This design was run with a modified .lib file in place of the original IHP SG13G2 PDK's. Gate delays, capacitances and power were changed (see the excerpt below), so these are not the results of the original IHP SG13G2. The PDK's .lef, .gds and wire RC files are unchanged.

## config.mk

```make
export PLATFORM = ihp-sg13g2
export DESIGN_NAME = ppm_decoder
export DESIGN_NICKNAME = d
export VERILOG_FILES = /design/src/rtl/ppm_decoder.sv
export SDC_FILE = /design/constraint.sdc
export NUM_CORES = 1
export LEC_CHECK = 0
export ABC_AREA = 1
export BUFFER_PORTS_ARGS = -buffer_cell sg13g2_buf_4
export CAP_MARGIN = 25
export CORE_UTILIZATION = 50
export CTS_CLUSTER_SIZE = 8
export DETAILED_ROUTE_END_ITERATION = 16
export LIB_FILES = /design/modified/sg13g2_stdcell_typ_1p20V_25C.lib
export PLACE_DENSITY_LB_ADDON = 0.12
export SETUP_SLACK_MARGIN = 0.05
export SYNTH_ARGS = -nofsm -noshare
export SYNTH_HDL_FRONTEND = slang
export SYNTH_SLANG_ARGS = --single-unit
```

## constraint.sdc

```tcl
create_clock -name clock -period 0.8 [get_ports clock]
set_input_delay 0.04 -clock clock [delete_from_list [all_inputs] [get_ports clock]]
set_output_delay 0.04 -clock clock [all_outputs]
set_load 0.03 [all_outputs]
```

## src/rtl/ppm_decoder.sv

```systemverilog
// ppm_decoder: D-PPM receiver. Measures the cycle gap between sensor rising
// edges, classifies each gap as a 0 or 1 bit and assembles packets LSB-first.
module ppm_decoder #(
  parameter int PACKET_SIZE   = 8,
  parameter int COUNTER_SIZE  = 8,
  parameter int INTERVAL_LOW  = 4,
  parameter int INTERVAL_HIGH = 8,
  parameter int TOLERANCE     = 1,
  parameter int ACTIVE_HIGH   = 1
) (
  input  logic                   clock,
  input  logic                   reset,
  input  logic                   sensor,
  output logic [PACKET_SIZE-1:0] data,
  output logic                   valid,
  output logic                   error,
  output logic                   busy
);

  localparam int BIT_W = $clog2(PACKET_SIZE + 1);
  localparam logic [COUNTER_SIZE-1:0] TIMEOUT = COUNTER_SIZE'(INTERVAL_HIGH + 1 + TOLERANCE);
  localparam logic [COUNTER_SIZE-1:0] LO0 = COUNTER_SIZE'(INTERVAL_LOW + 1 - TOLERANCE);
  localparam logic [COUNTER_SIZE-1:0] HI0 = COUNTER_SIZE'(INTERVAL_LOW + 1 + TOLERANCE);
  localparam logic [COUNTER_SIZE-1:0] LO1 = COUNTER_SIZE'(INTERVAL_HIGH + 1 - TOLERANCE);
  localparam logic [COUNTER_SIZE-1:0] HI1 = COUNTER_SIZE'(INTERVAL_HIGH + 1 + TOLERANCE);
  localparam logic INVERT = (ACTIVE_HIGH == 0);

  typedef enum logic {IDLE, RECEIVE} state_t;

  state_t                  state, state_n;
  logic                    s1, s2, s3;
  logic                    edge_det;
  logic                    is_zero, is_one;
  logic [COUNTER_SIZE-1:0] cnt, cnt_n;
  logic [BIT_W-1:0]        bit_idx, bit_idx_n;
  logic [PACKET_SIZE-1:0]  shift, shift_n, data_n;
  logic                    valid_n, error_n;

  // Sensor is asynchronous: normalise polarity, then synchronise and keep one
  // history sample so a rising edge is seen exactly once.
  always_ff @(posedge clock or posedge reset) begin
    if (reset) begin
      s1 <= 1'b0;
      s2 <= 1'b0;
      s3 <= 1'b0;
    end else begin
      s1 <= sensor ^ INVERT;
      s2 <= s1;
      s3 <= s2;
    end
  end

  assign edge_det = s2 & ~s3;
  assign is_zero  = (cnt >= LO0) && (cnt <= HI0);
  assign is_one   = (cnt >= LO1) && (cnt <= HI1);
  assign busy     = (state == RECEIVE);

  always_ff @(posedge clock or posedge reset) begin
    if (reset) begin
      state   <= IDLE;
      cnt     <= '0;
      bit_idx <= '0;
      shift   <= '0;
      data    <= '0;
      valid   <= 1'b0;
      error   <= 1'b0;
    end else begin
      state   <= state_n;
      cnt     <= cnt_n;
      bit_idx <= bit_idx_n;
      shift   <= shift_n;
      data    <= data_n;
      valid   <= valid_n;
      error   <= error_n;
    end
  end

  // An edge in the timeout cycle wins over the timeout and is classified.
  always_comb begin
    state_n   = state;
    cnt_n     = cnt;
    bit_idx_n = bit_idx;
    shift_n   = shift;
    data_n    = data;
    valid_n   = 1'b0;
    error_n   = 1'b0;
    case (state)
      IDLE: begin
        if (edge_det) begin
          state_n   = RECEIVE;
          cnt_n     = COUNTER_SIZE'(1);
          bit_idx_n = '0;
        end
      end
      RECEIVE: begin
        if (edge_det) begin
          cnt_n = COUNTER_SIZE'(1);
          if (is_zero || is_one) begin
            for (int i = 0; i < PACKET_SIZE; i++) begin
              if (bit_idx == BIT_W'(i)) shift_n[i] = is_one;
            end
            bit_idx_n = bit_idx + BIT_W'(1);
            if (bit_idx == BIT_W'(PACKET_SIZE - 1)) begin
              data_n  = shift_n;
              valid_n = 1'b1;
              state_n = IDLE;
            end
          end else begin
            error_n = 1'b1;
            state_n = IDLE;
          end
        end else if (cnt == TIMEOUT) begin
          error_n = 1'b1;
          state_n = IDLE;
        end else begin
          cnt_n = cnt + COUNTER_SIZE'(1);
        end
      end
      default: state_n = IDLE;
    endcase
  end

endmodule

```

## ihp-sg13g2_excerpts/config.mk

```make
# From ihp-sg13g2/config.mk (excerpt)
# A value set with ?= is a default, which the design's own settings replace.
export DONT_USE_CELLS += \
sg13g2_lgcp_1 \
sg13g2_sighold \
sg13g2_slgcp_1 \
sg13g2_dfrbp_2
export CORE_MARGIN ?= 17.5
export PLACE_DENSITY ?= 0.65
export MIN_ROUTING_LAYER    ?= Metal2
export MAX_ROUTING_LAYER    ?= Metal5
```

## ihp-sg13g2_excerpts/tech.lef

```lef
# From ihp-sg13g2/lef/sg13g2_tech.lef (excerpt)
LAYER Metal2
  TYPE ROUTING ;
  DIRECTION VERTICAL ;
  PITCH 0.48 ;
  WIDTH 0.20 ;
END Metal2
LAYER Metal3
  TYPE ROUTING ;
  DIRECTION HORIZONTAL ;
  PITCH 0.42 ;
  WIDTH 0.20 ;
END Metal3
LAYER Metal4
  TYPE ROUTING ;
  DIRECTION VERTICAL ;
  PITCH 0.48 ;
  WIDTH 0.20 ;
END Metal4
LAYER Metal5
  TYPE ROUTING ;
  DIRECTION HORIZONTAL ;
  PITCH 0.42 ;
  WIDTH 0.20 ;
END Metal5
# From ihp-sg13g2/lef/sg13g2_stdcell.lef (excerpt)
SITE CoreSite
  CLASS CORE ;
  SIZE 0.48 BY 3.78 ;
END CoreSite
```

## ihp-sg13g2_excerpts/setRC.tcl

```tcl
# From ihp-sg13g2/setRC.tcl (excerpt)
# kohm/um and pF/um, for estimates until the routed wires are extracted.
set_layer_rc -layer Metal2 -resistance 2.53519E-03 -capacitance 1.69121E-04
set_layer_rc -layer Metal3 -resistance 1.54329E-03 -capacitance 1.82832E-04
set_layer_rc -layer Metal4 -resistance 6.31424E-04 -capacitance 1.66454E-04
set_layer_rc -layer Metal5 -resistance 6.84051E-04 -capacitance 8.57431E-05
set_wire_rc -signal -resistance 2.07259E-03 -capacitance 1.73072E-04
set_wire_rc -clock -resistance 2.48603E-03 -capacitance 1.44812E-04
```

## ihp-sg13g2_excerpts/modified/cells.lib

```liberty
/* modified .lib (not the original values) */
/* Excerpt of the modified library that the flow read. Cells: for some kinds of gate, the type with
   the most total area after synthesis of run 1. Some cells of the worst setup path after layout of
   run 1 are included. Delay tables are given for some arcs of that path, cut to the rows and
   columns near its slews and loads. Where several tables fit an arc's edges, the slowest sets its
   delay; tables that set no delay on this path are left out. The other tables are samples, cut to
   their first index points. Other cells, attributes and tables are omitted. */
/* /design/modified/sg13g2_stdcell_typ_1p20V_25C.lib (modified) */
library (sg13g2_stdcell_typ_1p20V_25C) {
  delay_model : table_lookup;
  capacitive_load_unit (1,pf);
  leakage_power_unit : "1pW";
  time_unit : "1ns";
  voltage_unit : "1V";
  nom_voltage : 1.2;
  power_lut_template (POWER_7x7ds1) {
    variable_1 : input_transition_time;
    variable_2 : total_output_net_capacitance;
  }
  lu_table_template (TIMING_DELAY_7x7ds1) {
    variable_1 : input_net_transition;
    variable_2 : total_output_net_capacitance;
  }
  power_lut_template (passive_POWER_7x1ds1) {
    variable_1 : input_transition_time;
  }
  cell (sg13g2_a21oi_1) {
    area : 9.072;
    cell_leakage_power : 68.6862;
    pin (Y) {
      direction : "output";
      function : "!((A1*A2)+B1)";
      timing () {
        related_pin : "A1";
        timing_sense : negative_unate;
        timing_type : combinational;
        cell_rise (TIMING_DELAY_7x7ds1) {
          index_1 ("0.0186, 0.0966, 0.174");
          index_2 ("0.001, 0.0234");
          values ( \
            "0.0314298, 0.119731", \
            "0.048674, 0.141479", \
            "0.0581135, 0.159763" \
          );
        }
      }
    }
    pin (A1) {
      direction : "input";
      capacitance : 0.00373726;
    }
    pin (A2) {
      direction : "input";
      capacitance : 0.00378137;
    }
    pin (B1) {
      direction : "input";
      capacitance : 0.00356908;
    }
  }
  cell (sg13g2_buf_8) {
    area : 23.5872;
    cell_leakage_power : 464.102;
    pin (X) {
      direction : "output";
      function : "A";
      timing () {
        related_pin : "A";
        timing_sense : positive_unate;
        timing_type : combinational;
        cell_rise (TIMING_DELAY_7x7ds1) {
          index_1 ("0.0186, 0.0966");
          index_2 ("0.001, 0.1872");
          values ( \
            "0.0525182, 0.120988", \
            "0.0880578, 0.157633" \
          );
        }
      }
    }
    pin (A) {
      direction : "input";
      capacitance : 0.0113068;
    }
  }
  cell (sg13g2_dfrbpq_1) {
    area : 48.9888;
    cell_leakage_power : 515.621;
    pin (Q) {
      direction : "output";
      function : "IQ";
    }
    pin (CLK) {
      direction : "input";
      capacitance : 0.00384986;
      internal_power () {
        rise_power (passive_POWER_7x1ds1) {
          index_1 ("0.0186, 0.0966, 0.174");
          values ( \
            "0.0145818, 0.0140719, 0.0141067" \
          );
        }
      }
    }
    pin (D) {
      direction : "input";
      capacitance : 0.00197327;
    }
    pin (RESET_B) {
      direction : "input";
      capacitance : 0.00707046;
    }
    ff (IQ,IQN) {
      clear : "RESET_B'";
      clocked_on : "CLK";
      next_state : "D";
    }
  }
  cell (sg13g2_dfrbpq_2) {
    area : 50.8032;
    pin (Q) {
      direction : "output";
      function : "IQ";
      timing () {
        related_pin : "CLK";
        timing_sense : non_unate;
        timing_type : rising_edge;
        cell_fall (TIMING_DELAY_7x7ds1) {
          index_1 ("0.0186, 0.0966");
          index_2 ("0.001, 0.0468");
          values ( \
            "0.141777, 0.194794", \
            "0.173717, 0.226673" \
          );
        }
      }
    }
    pin (CLK) {
      direction : "input";
      capacitance : 0.00386289;
    }
    pin (D) {
      direction : "input";
      capacitance : 0.00197836;
    }
    pin (RESET_B) {
      direction : "input";
      capacitance : 0.0071317;
    }
    ff (IQ,IQN) {
      clear : "RESET_B'";
      clocked_on : "CLK";
      next_state : "D";
    }
  }
  cell (sg13g2_inv_1) {
    area : 5.4432;
    cell_leakage_power : 34.6518;
    pin (Y) {
      direction : "output";
      function : "!(A)";
      timing () {
        related_pin : "A";
        timing_sense : negative_unate;
        timing_type : combinational;
        cell_rise (TIMING_DELAY_7x7ds1) {
          index_1 ("0.0186, 0.0966");
          index_2 ("0.001, 0.0234");
          values ( \
            "0.0129558, 0.053485", \
            "0.025095, 0.0802488" \
          );
        }
      }
    }
    pin (A) {
      direction : "input";
      capacitance : 0.00341227;
    }
  }
  cell (sg13g2_nand2_1) {
    area : 7.2576;
    cell_leakage_power : 72.3086;
    pin (Y) {
      direction : "output";
      function : "!(A*B)";
      internal_power () {
        related_pin : "B";
        rise_power (POWER_7x7ds1) {
          index_1 ("0.0186, 0.0966");
          index_2 ("0.001, 0.0234, 0.039");
          values ( \
            "0.00249359, 0.0026822, 0.00265065", \
            "0.00229858, 0.00250818, 0.00251482" \
          );
        }
      }
    }
    pin (A) {
      direction : "input";
      capacitance : 0.00392486;
    }
    pin (B) {
      direction : "input";
      capacitance : 0.00405024;
    }
  }
  cell (sg13g2_nand2_2) {
    area : 10.8864;
    pin (Y) {
      direction : "output";
      function : "!(A*B)";
      timing () {
        related_pin : "A";
        timing_sense : negative_unate;
        timing_type : combinational;
        cell_fall (TIMING_DELAY_7x7ds1) {
          index_1 ("0.0186, 0.0966, 0.174");
          index_2 ("0.001, 0.0468");
          values ( \
            "0.015545, 0.0719527", \
            "0.027252, 0.0951356", \
            "0.0338573, 0.115272" \
          );
        }
      }
    }
    pin (A) {
      direction : "input";
      capacitance : 0.0076046;
    }
    pin (B) {
      direction : "input";
      capacitance : 0.00776986;
    }
  }
  cell (sg13g2_nor2_1) {
    area : 7.2576;
    cell_leakage_power : 72.1434;
    pin (Y) {
      direction : "output";
      function : "!(A+B)";
      internal_power () {
        related_pin : "B";
        rise_power (POWER_7x7ds1) {
          index_1 ("0.0186, 0.0966");
          index_2 ("0.001, 0.0234");
          values ( \
            "0.00287702, 0.00341514", \
            "0.00276958, 0.0030889" \
          );
        }
      }
    }
    pin (A) {
      direction : "input";
      capacitance : 0.00319271;
    }
    pin (B) {
      direction : "input";
      capacitance : 0.00306501;
    }
  }
  cell (sg13g2_nor2_2) {
    area : 10.8864;
    pin (Y) {
      direction : "output";
      function : "!(A+B)";
      timing () {
        related_pin : "A";
        timing_sense : negative_unate;
        timing_type : combinational;
        cell_rise (TIMING_DELAY_7x7ds1) {
          index_1 ("0.0186, 0.0966, 0.174");
          index_2 ("0.001, 0.0234, 0.039, 0.0648");
          values ( \
            "0.021667, 0.0584117, 0.083358, 0.124433", \
            "0.0345005, 0.0752939, 0.100678, 0.141985", \
            "0.0410247, 0.0884015, 0.115266, 0.157396" \
          );
        }
      }
    }
    pin (A) {
      direction : "input";
      capacitance : 0.00609349;
    }
    pin (B) {
      direction : "input";
      capacitance : 0.00588454;
    }
  }
  cell (sg13g2_nor2b_2) {
    area : 12.7008;
    pin (Y) {
      direction : "output";
      function : "!(A+!B_N)";
      timing () {
        related_pin : "A";
        timing_sense : negative_unate;
        timing_type : combinational;
        cell_rise (TIMING_DELAY_7x7ds1) {
          index_1 ("0.0186, 0.0966");
          index_2 ("0.001, 0.0468");
          values ( \
            "0.016897, 0.0918049", \
            "0.0282179, 0.111234" \
          );
        }
      }
    }
    pin (A) {
      direction : "input";
      capacitance : 0.00595523;
    }
    pin (B_N) {
      direction : "input";
      capacitance : 0.00281449;
    }
  }
  cell (sg13g2_o21ai_1) {
    area : 9.072;
    cell_leakage_power : 82.316;
    pin (Y) {
      direction : "output";
      function : "!((A1+A2)*B1)";
      timing () {
        related_pin : "B1";
        timing_sense : negative_unate;
        timing_type : combinational;
        when : "(!A1 * A2)";
        cell_rise (TIMING_DELAY_7x7ds1) {
          index_1 ("0.0186, 0.0966");
          index_2 ("0.001, 0.0234, 0.039");
          values ( \
            "0.0199206, 0.0789359, 0.118675", \
            "0.0379939, 0.111915, 0.152518" \
          );
        }
      }
    }
    pin (A1) {
      direction : "input";
      capacitance : 0.00343898;
    }
    pin (A2) {
      direction : "input";
      capacitance : 0.00340741;
    }
    pin (B1) {
      direction : "input";
      capacitance : 0.00327382;
    }
  }
}
```

# results with the modified .lib
# Use of the excerpt's cells after synthesis of run 1
# cell count total_area_um2
set synth_cells_by_type {}
lappend synth_cells_by_type {dfrbpq_1 34 1665.6}
lappend synth_cells_by_type {nand2_1 41 297.6}
lappend synth_cells_by_type {nor2_1 39 283.0}
lappend synth_cells_by_type {o21ai_1 20 181.4}
lappend synth_cells_by_type {inv_1 32 174.2}
lappend synth_cells_by_type {nor2_2 7 76.2}
lappend synth_cells_by_type {buf_8 3 70.8}
lappend synth_cells_by_type {nand2_2 3 32.7}
lappend synth_cells_by_type {a21oi_1 3 27.2}
lappend synth_cells_by_type {nor2b_2 2 25.4}
lappend synth_cells_by_type {{types not in the excerpt (5)} 35 323.0}
lappend synth_cells_by_type {{all cells} 219 3157.1}

# Cell delays on the worst setup path of the routed design of run 1
# With extracted wires. A load is pins plus wire; the timer also models wire resistance, so a delay can differ from the table's value at that load.
dict set report layout_launch {
  path_type {flip-flop to flip-flop}
  launch_clk_at_ns 0.2226
}
# cell arc edge_in_out input_wire_delay_ns input_slew_ns fanout output_load_pF arc_delay_ns out_arrival_ns
set layout_path_arcs {}
lappend layout_path_arcs {dfrbpq_2 CLK->Q rise->fall 0.0000 0.0400 2 0.0143 0.1658 0.3885}
lappend layout_path_arcs {nor2_2 A->Y fall->rise 0.0002 0.0298 2 0.0134 0.0442 0.4329}
lappend layout_path_arcs {nand2_2 B->Y rise->fall 0.0001 0.0395 4 0.0183 0.0441 0.4771}
lappend layout_path_arcs {nor3_2 B->Y fall->rise 0.0002 0.0375 2 0.0082 0.0565 0.5338}
lappend layout_path_arcs {nor2b_1 A->Y rise->fall 0.0000 0.0476 1 0.0063 0.0243 0.5582}
lappend layout_path_arcs {nor2b_2 A->Y fall->rise 0.0000 0.0182 3 0.0251 0.0561 0.6143}
lappend layout_path_arcs {nor2_2 B->Y rise->fall 0.0003 0.0646 3 0.0205 0.0359 0.6505}
lappend layout_path_arcs {nor2_2 A->Y fall->rise 0.0003 0.0267 3 0.0352 0.0785 0.7293}
lappend layout_path_arcs {buf_8 A->X rise->rise 0.0009 0.0872 8 0.0501 0.1019 0.8321}
lappend layout_path_arcs {nand2_2 A->Y rise->fall 0.0004 0.0370 1 0.0042 0.0225 0.8550}
lappend layout_path_arcs {o21ai_1 B1->Y fall->rise 0.0000 0.0159 1 0.0046 0.0288 0.8838}
dict set report layout_capture {
  arrival_ns 0.8839
  required_time_ns 0.9182
  setup_slack_ns 0.0343
}

# results with the modified .lib
==> results.sh, run 1 <==
export IMPL_outcome="finished clean"
export IMPL_area_growth_syn_to_layout_pct=25.00
export IMPL_syn_area_per_cell_um2=14.42
export IMPL_powerDensity_mw_per_mm2=1812
export IMPL_drt_iter0_markers=96
export IMPL_cts_sinks=34
export IMPL_worstSetupPathType="flip-flop to flip-flop"
export IMPL_cp_max_fo=8
export IMPL_io_pins=14
export IMPL_synth_fp_nets=222
export IMPL_yosys_warnings=1
export IMPL_fin_crit_ps=765.7
export IMPL_slew_violations=0
export IMPL_cts_root_buf="buf_4"
export IMPL_crit_required_ps=920
export IMPL_critical_path_endpoint_type="flip-flop"
export IMPL_diodes=0
export IMPL_worstRegToRegCells=10
export IMPL_syn_area_mm2=0.003157
export IMPL_drtPass1Iterations=4
export IMPL_vdd_drop_max_v=0.02001
export IMPL_cpMostUsedCell="nor2_2"
export IMPL_yosys_area_share_simple=0.3264
export IMPL_grt_usage=0.05654
export IMPL_worst_slack_ps=34.28
export IMPL_nets=278
export IMPL_die_y_um=114.5
export IMPL_ys_seq_area_frac=0.5276
export IMPL_crit_cells=10
export IMPL_path_buf_inv=1
export IMPL_yosysUniqueCellTypes=15
export IMPL_synth_compound_area_frac=0.06609
export IMPL_place_hpwl_um=3702
export IMPL_die_w_um=114.5
export IMPL_metal4_usage=0
export IMPL_drcViolationCount=0
export IMPL_crit_chain="nor2_2, nand2_2, nor3_2, nor2b_1, nor2b_2, nor2_2, nor2_2, buf_8, nand2_2, o21ai_1"
export IMPL_synth_xor_area_share=0
export IMPL_final_hold_violation_count=0
export IMPL_synth_comb_area_leader="simple AND/OR/NAND/NOR gates"
export IMPL_grt_start_max_net_pins=9
export IMPL_final_common_cell="nor2_1"
export IMPL_start_kind="flip-flop"
export IMPL_cts_buffers=9
export IMPL_leakage_nw=122.6
export IMPL_tightest_slew_ps=145.0
export IMPL_crit_family="simple AND/OR/NAND/NOR gates"
export IMPL_num_vias=1493
export IMPL_post_route_period_util=0.9572
export IMPL_maxCapViolCount=0
export IMPL_antenna_found_initial=0
export IMPL_setup_viol=0
export IMPL_cts_buffer_depth=2
export IMPL_grt_ovfl_total=0
export IMPL_final_cell_mix="nor2_1, inv_1, nand2_1"
export IMPL_clk_pin_slew_ps=50
export IMPL_die_area_mm2=0.01310
export IMPL_core_rowCount=20
export IMPL_crit_arrival_ps=880
export IMPL_slowest_delay_ps=170
export IMPL_synth_seq_cells=34
export IMPL_slew_headroom=0.9422
export IMPL_dpl_worst_slack_ps=42.20
export IMPL_start_util=0.5273
export IMPL_portBuffers=13
export IMPL_synthMuxAreaShare=0
export IMPL_drive_gt1_frac=0.2893
export IMPL_grt_pass1_vias=1499
export IMPL_grt_pass1_wl_um=8078
export IMPL_hold_class="primary input to asynchronous set/reset pin"
export IMPL_htree_levels=3
export IMPL_avgRoutedWirePerCell_um=17.41
export IMPL_finClkSkew_ps=5.218
export IMPL_nWellTaps=0
export IMPL_ant_nets=0
export IMPL_crit_slowest_cell="dfrbpq_2"
export IMPL_clk_insertion_delay_late_ps=230
export IMPL_vias_per_cell=5.332
export IMPL_rsz0062_at_grt="true"
export IMPL_busiest_layer="Metal2"
export IMPL_drv_fanout=0
export IMPL_netlist_instances=219
export IMPL_grtUsagemetal3=0.09373
export IMPL_cts_tree="done"
export IMPL_gp_congestion=0.4708
export IMPL_core_mm2=0.005988
export IMPL_fmax_ghz=1.306
export IMPL_final_core_util=0.6591
export IMPL_wl_um=4874
export IMPL_metal2_usage=0.1374
state kept, by name (all words and copies together), names as in the netlist:
register	flops
bit_idx	4
busy	1
cnt	8
data	8
error	1
s1	1
s2	1
s3	1
shift	8
valid	1
synthesized netlist by cell type (all sizes together):
| cell type | instances | area share |
|---|---|---|
| a21oi | 3 | 0.0086 |
| inv | 33 | 0.057 |
| nor2b | 12 | 0.037 |
| nand2 | 44 | 0.10 |
| nand3 | 9 | 0.026 |
| dfrbpq | 34 | 0.53 |
| buf | 3 | 0.022 |
| nor2 | 46 | 0.11 |
| nor3 | 15 | 0.045 |
| o21ai | 20 | 0.057 |
where the power goes:
part,total [mW],internal (mW),switching [mW]
sequential,3.85,3.69,0.160
combinational,2.02,0.914,1.11
clock,1.28,0.780,0.500
kinds of logic after synthesis:
group,after synthesis
AOI/OAI and AO/OA,23
buffers and inverters,36
DFF,34
and+or+nand+nor,126
path summary, 6_finish.rpt:
path                        start  endpoint  slack (ps)
max                        cnt[6]  shift[1]          30
max reg2reg                cnt[6]  shift[1]          30
min in group clock             s1        s2         170
min reg2reg                    s1        s2         170
max in group asynchronous   reset  shift[6]         500
min                         reset  shift[5]          80
stage by stage:
step	TNS (ps)	power [mW]	std cells	hold slack (ps)	instance area, um^2
2_1_floorplan	0	5.131	219	67.40	3168
3_3_place_gp	0	5.613	252	123.7	3540
3_5_place_dp	0	5.643	252	123.6	3540
4_1_cts	0	6.946	272	83.45	3785
5_1_grt	-212.5	7.506	280	85.16	3946
6_report	0	7.151	280	78.70	3946
metal layers:
layer,wire [um],up-vias
Metal5,0,-
Metal4,31,0
Metal3,2314,10
Metal2,2528,651
Metal1,-,832
cell type report:
type                    count  area (um^2)
clock buffers              16        192.3
fillers                   323         2041
inverters                  33        183.3
multi-input cells         149         1323
flip-flops and latches     34         1678
repair buffers             48        569.7
repair_timing:
action	in CTS	in global routing
endpoints found under the setup margin	12	23
gates resized for setup	5	24
setup buffers	3	8
endpoints found under the hold margin	1	0
pin swaps	1	4
cloned	0	0
hold buffers	1	0
worst reg2reg max path, stage by stage, from the launching register on:
cell and delay, ps:
dfrbpq_2 170, nor2_2 40, nand2_2 40, nor3_2 60
nor2b_1 20, nor2b_2 60, nor2_2 40, nor2_2 80
buf_8 100, nand2_2 20, o21ai_1 30
Note: power is estimated with default switching activity, not from simulation.
==> inputs of run 2 (changes only) <==
--- a/config.mk
+++ b/config.mk
@@ -12,7 +12,7 @@
 export CTS_CLUSTER_SIZE = 8
 export DETAILED_ROUTE_END_ITERATION = 16
+export HOLD_SLACK_MARGIN = 0.12
 export LIB_FILES = /design/modified/sg13g2_stdcell_typ_1p20V_25C.lib
 export PLACE_DENSITY_LB_ADDON = 0.12
-export SETUP_SLACK_MARGIN = 0.05
 export SYNTH_ARGS = -nofsm -noshare
 export SYNTH_HDL_FRONTEND = slang
==> constraint.sdc (replaced) <==
create_clock -name clock -period 0.8 [get_ports clock]
set_input_delay 0.12 -clock clock [delete_from_list [all_inputs] [get_ports clock]]
set_output_delay 0.12 -clock clock [all_outputs]
set_load 0.03 [all_outputs]
# results with the modified .lib
==> run 2 against run 1 <==
  * Register-to-register slack got worse by 30 ps
  * Design area decreased by 2.3%
  * Sequential power about the same
  * Critical endpoint is now shift[7]
  * Largest cell class unchanged
  * Largest power group unchanged
  * Highest routed layer unchanged
==> results.sh, run 2 (synthesis gave the netlist of run 1 again) <==
export IMPL_leakage_nw=124.3
export IMPL_fin_crit_ps=797.5
export IMPL_portBuffers=13
export IMPL_crit_slowest_cell="dfrbpq_1"
export IMPL_vdd_drop_max_v=0.009205
export IMPL_nets=277
export IMPL_avgRoutedWirePerCell_um=17.81
export IMPL_clk_pin_slew_ps=50
export IMPL_grt_pass1_wl_um=8431
export IMPL_cts_buffer_depth=2
export IMPL_fillCellCount=335
export IMPL_die_area_mm2=0.01310
export IMPL_final_cell_mix="nor2_1, nand2_1, inv_1"
export IMPL_crit_required_ps=920
export IMPL_drtPass1Iterations=4
export IMPL_final_hold_violation_count=0
export IMPL_rsz0062_at_grt="true"
export IMPL_place_hpwl_um=3852
export IMPL_crit_family="simple AND/OR/NAND/NOR gates"
export IMPL_worstSetupPathType="flip-flop to flip-flop"
export IMPL_finClkSkew_ps=5.857
export IMPL_ant_nets=0
export IMPL_final_common_cell="nor2_1"
export IMPL_finish_instance_area_mm2=0.003857
export IMPL_wl_um=4951
export IMPL_holdWs_ps=161.8
export IMPL_tns_ps=0
export IMPL_core_rowCount=20
export IMPL_nWellTaps=0
export IMPL_diodes=0
export IMPL_drv_fanout=0
export IMPL_post_route_period_util=0.9969
export IMPL_worst_slack_ps=2.490
export IMPL_crit_chain="nor2_2, nand2_2, nor3_2, nor2b_1, nor2b_2, nor2_2, nor2_2, buf_2, nand2_1, o21ai_1"
export IMPL_dp_cells=253
export IMPL_power_internal_mw=5.283
export IMPL_cts_root_buf="buf_4"
export IMPL_die_w_um=114.5
export IMPL_cts_tree="done"
export IMPL_gp_congestion=0.4540
export IMPL_p_switching_mw=1.711
export IMPL_grt_pass1_vias=1451
export IMPL_reg_top3="cnt: 8 flops, data: 8 flops, shift: 8 flops"
export IMPL_cts_sinks=34
export IMPL_drt_iter0_markers=77
export IMPL_slew_violations=0
export IMPL_seq_power_share=0.547
export IMPL_powerDensity_mw_per_mm2=1813
export IMPL_critical_path_endpoint_type="flip-flop"
export IMPL_cp_max_fo=6
export IMPL_swShare=0.2446
export IMPL_vias_per_cell=5.295
export IMPL_drive_gt1_frac=0.2410
export IMPL_cpMostUsedCell="nor2_2"
export IMPL_p_total_mw=6.994
export IMPL_final_core_util=0.6442
export IMPL_tightest_slew_ps=137.1
export IMPL_hold_class="primary input to asynchronous set/reset pin"
export IMPL_drcViolationCount=0
export IMPL_comb_power_share=0.272
export IMPL_clk_insertion_delay_late_ps=230
export IMPL_htree_levels=3
export IMPL_fmax_ghz=1.254
export IMPL_slowest_delay_ps=170
export IMPL_outcome="finished clean"
export IMPL_maxCapViolCount=0
export IMPL_num_vias=1472
export IMPL_dpl_worst_slack_ps=8.670
export IMPL_antenna_found_initial=0
export IMPL_crit_arrival_ps=920
export IMPL_die_y_um=114.5
export IMPL_area_growth_syn_to_layout_pct=22.18
export IMPL_cts_buffers=9
export IMPL_grt_ovfl_total=0
export IMPL_io_pins=14
export IMPL_pwr_share_clk=0.181
export IMPL_place_area_mm2=0.003527
export IMPL_path_buf_inv=1
export IMPL_start_kind="flip-flop"
export IMPL_stdcell_count=278
export IMPL_start_util=0.5273
export IMPL_grt_start_max_net_pins=9
export IMPL_core_mm2=0.005988
export IMPL_grt_usage=0.05862
export IMPL_setup_viol=0
export IMPL_slew_headroom=0.9453
-- run 2: changes by cell type in the layout (fill, tap and decap cells not counted), sizes merged --
cell | before | now
buf | 63 | 61
-- run 2: worst paths after layout --
check	startpoint	to	slack (ps)	cells after the start
worst max-delay path	cnt[7]	shift[7]	2	10
worst max register to register	cnt[7]	shift[7]	2	10
min in group clock	s1	s2	170	0
worst min-delay path	reset	s1	160	3
max in group asynchronous	reset	data[6]	440	4
worst min register to register	s1	s2	170	0
-- run 2: timing repair --
| action | in CTS | in global routing |
|---|---|---|
| endpoints found under the setup margin | 5 | 19 |
| resized for setup | 2 | 17 |
| hold buffers | 1 | 0 |
| cloned | 0 | 0 |
| endpoints found under the hold margin | 1 | 0 |
| pin swaps | 0 | 3 |
| setup buffers | 0 | 9 |
-- run 2: area by class of cell --
class | instances | area (um^2) | share of cell area
flip-flops and latches | 34 | 1673 | 0.4337
clock buffers | 15 | 185.1 | 0.04798
multi-input cells | 149 | 1276 | 0.3307
inverters | 33 | 181.4 | 0.04704
repair buffers | 47 | 542.5 | 0.1406
-- run 2: power by group through the flow --
stage / clock (mW) / combinational (mW) / sequential (mW)
finish: 1.27 / 1.90 / 3.82
global route: 1.36 / 2.12 / 3.85
CTS: 1.29 / 1.81 / 3.82
detailed placement: 0 / 1.80 / 3.86
global placement: 0 / 1.75 / 3.84
floorplan: 0 / 1.17 / 3.95
-- run 2: worst reg2reg max path, delay by kind of cell (launching register included) --
kind,cells,stage delay [ps]
compound gates,1,30
buf+inv,1,110
flops,1,170
simple gates,8,380
-- run 2: layer usage --
metal | GRT usage | part of all wire | wire length (um)
Metal2 | 0.1595 | 0.59 | 2926
Metal3 | 0.08413 | 0.39 | 1929
Metal4 | 0 | 0.019 | 96
Metal5 | 0 | 0 | 0
==> inputs of run 3 (changes only) <==
Settings changed: CORE_MARGIN set to 20.
# results with the modified .lib
==> run 3 against run 2 <==
  * Clock power about the same
  * Core utilization down 0.18 points
  * Hold slack better by 5.0 ps
  * Register-to-register slack better by 30 ps
  * Combinational power about the same
  * Highest routed layer unchanged
  * Clock skew about the same
==> results.sh, run 3 (synthesis gave the netlist of run 1 again) <==
export IMPL_crit_required_ps=920
export IMPL_powerDensity_mw_per_mm2=1811
export IMPL_slew_violations=0
export IMPL_fin_crit_ps=768.2
export IMPL_worstSetupPathType="flip-flop to flip-flop"
export IMPL_cts_tree="done"
export IMPL_antenna_found_initial=0
export IMPL_final_hold_violation_count=0
export IMPL_grt_usage=0.05448
export IMPL_reg_top3="cnt: 8 flops, data: 8 flops, shift: 8 flops"
export IMPL_place_hpwl_um=3922
export IMPL_cts_root_buf="buf_4"
export IMPL_p_total_mw=6.968
export IMPL_clk_pin_slew_ps=50
export IMPL_grtUsagemetal3=0.07642
export IMPL_grt_start_max_net_pins=9
export IMPL_multi_input_area_mm2=0.001257
export IMPL_portBuffers=13
export IMPL_drt_iter0_markers=89
export IMPL_wl_um=5077
export IMPL_cts_sinks=34
export IMPL_final_common_cell="nand2_1"
export IMPL_tns_ps=0
export IMPL_drcViolationCount=0
export IMPL_tightest_slew_ps=138.1
export IMPL_rsz0062_at_grt="true"
export IMPL_slew_headroom=0.9449
export IMPL_die_area_mm2=0.01427
export IMPL_grt_pass1_wl_um=8517
export IMPL_crit_chain="nor2_2, nand2_2, nor3_2, nor2b_1, nor2b_2, nor2_2, nor2_2, buf_8, nand2_1, o21ai_1"
export IMPL_fillCellCount=335
export IMPL_ant_nets=0
export IMPL_busiest_layer="Metal2"
export IMPL_gp_congestion=0.4738
export IMPL_nWellTaps=0
export IMPL_maxCapViolCount=0
export IMPL_vdd_drop_max_v=0.01824
export IMPL_metal2_usage=0.1516
export IMPL_io_pins=14
export IMPL_cpMostUsedCell="nor2_2"
export IMPL_finClkSkew_ps=6.133
export IMPL_die_y_um=119.5
export IMPL_seq_area_mm2=0.001677
export IMPL_setup_viol=0
export IMPL_start_util=0.5273
export IMPL_htree_levels=3
export IMPL_drtPass1Iterations=4
export IMPL_post_route_period_util=0.9602
export IMPL_slowest_delay_ps=170
export IMPL_drv_fanout=0
export IMPL_crit_slowest_cell="dfrbpq_2"
export IMPL_final_cell_mix="nand2_1, nor2_1, inv_1"
export IMPL_crit_arrival_ps=890
export IMPL_cts_buffers=9
export IMPL_drive_gt1_frac=0.2401
export IMPL_start_kind="flip-flop"
export IMPL_path_buf_inv=1
export IMPL_num_vias=1496
export IMPL_area_growth_syn_to_layout_pct=21.84
export IMPL_critical_path_endpoint_type="flip-flop"
export IMPL_cp_max_fo=8
export IMPL_avgRoutedWirePerCell_um=18.20
export IMPL_leakage_nw=124.8
export IMPL_nets=278
export IMPL_outcome="finished clean"
export IMPL_fmax_ghz=1.302
export IMPL_hold_class="primary input to asynchronous set/reset pin"
export IMPL_metal4_usage=0
export IMPL_grt_pass1_vias=1486
export IMPL_cts_buffer_depth=2
export IMPL_diodes=0
export IMPL_vias_per_cell=5.362
export IMPL_crit_family="simple AND/OR/NAND/NOR gates"
export IMPL_die_w_um=119.5
export IMPL_core_rowCount=20
export IMPL_core_mm2=0.005988
export IMPL_grt_ovfl_total=0
export IMPL_clk_insertion_delay_late_ps=220
-- run 3: worst paths after layout --
check | slack [ps] | from | to | depth (start not counted)
max in group asynchronous | 430 | reset | data[3] | 4
min in group clock | 170 | s1 | s2 | 0
setup reg to reg | 30 | cnt[6] | data[1] | 10
hold / removal | 170 | reset | s3 | 3
setup / recovery | 30 | cnt[6] | data[1] | 10
hold reg to reg | 170 | s1 | s2 | 0
-- run 3: stage by stage --
step	cell area (um^2)	util	hold WS [ps]	cells	worst slack [ps]
after global placement	3527	0.5891	159.1	253	42.93
final	3847	0.6424	166.8	279	31.83
after CTS	3745	0.6255	162.9	271	3.210
after global routing	3847	0.6424	158.3	279	-26.25
after floorplan	3157	-	147.4	219	5.799
after detailed placement	3527	0.5891	159.0	253	18.04
-- run 3: power by group --
part / switching [mW] / internal [mW]
sequential: 0.149 / 3.68
clock: 0.502 / 0.761
combinational: 1.04 / 0.835
total: 1.69 / 5.28
-- run 3: area by class of cell --
type | instances | share of cell area
sequential | 34 | 0.4358
multi-input combinational | 149 | 0.3269
timing repair buffer | 48 | 0.1420
clock buffer | 15 | 0.04811
inverter | 33 | 0.04717
-- run 3: tightest hold or removal path: cells and delay by family --
family | cells | cell delay, ps
buf+inv | 3 | 170
-- run 3: metal layers --
layer | share of wire | wire [um] | vias to the layer above
Metal5 | 0 | 0 | -
Metal4 | 0.025 | 126 | 0
Metal3 | 0.38 | 1949 | 24
Metal2 | 0.59 | 3001 | 645
Metal1 | - | - | 827
-- run 3: repair_timing --
action                     4_1_cts  5_1_grt
cloned                           0        0
setup endpoints to repair        7       22
hold buffers                     1        0
pin swaps                        1        7
hold endpoints to repair         1        0
setup buffers                    2        9
resized for setup                1       17
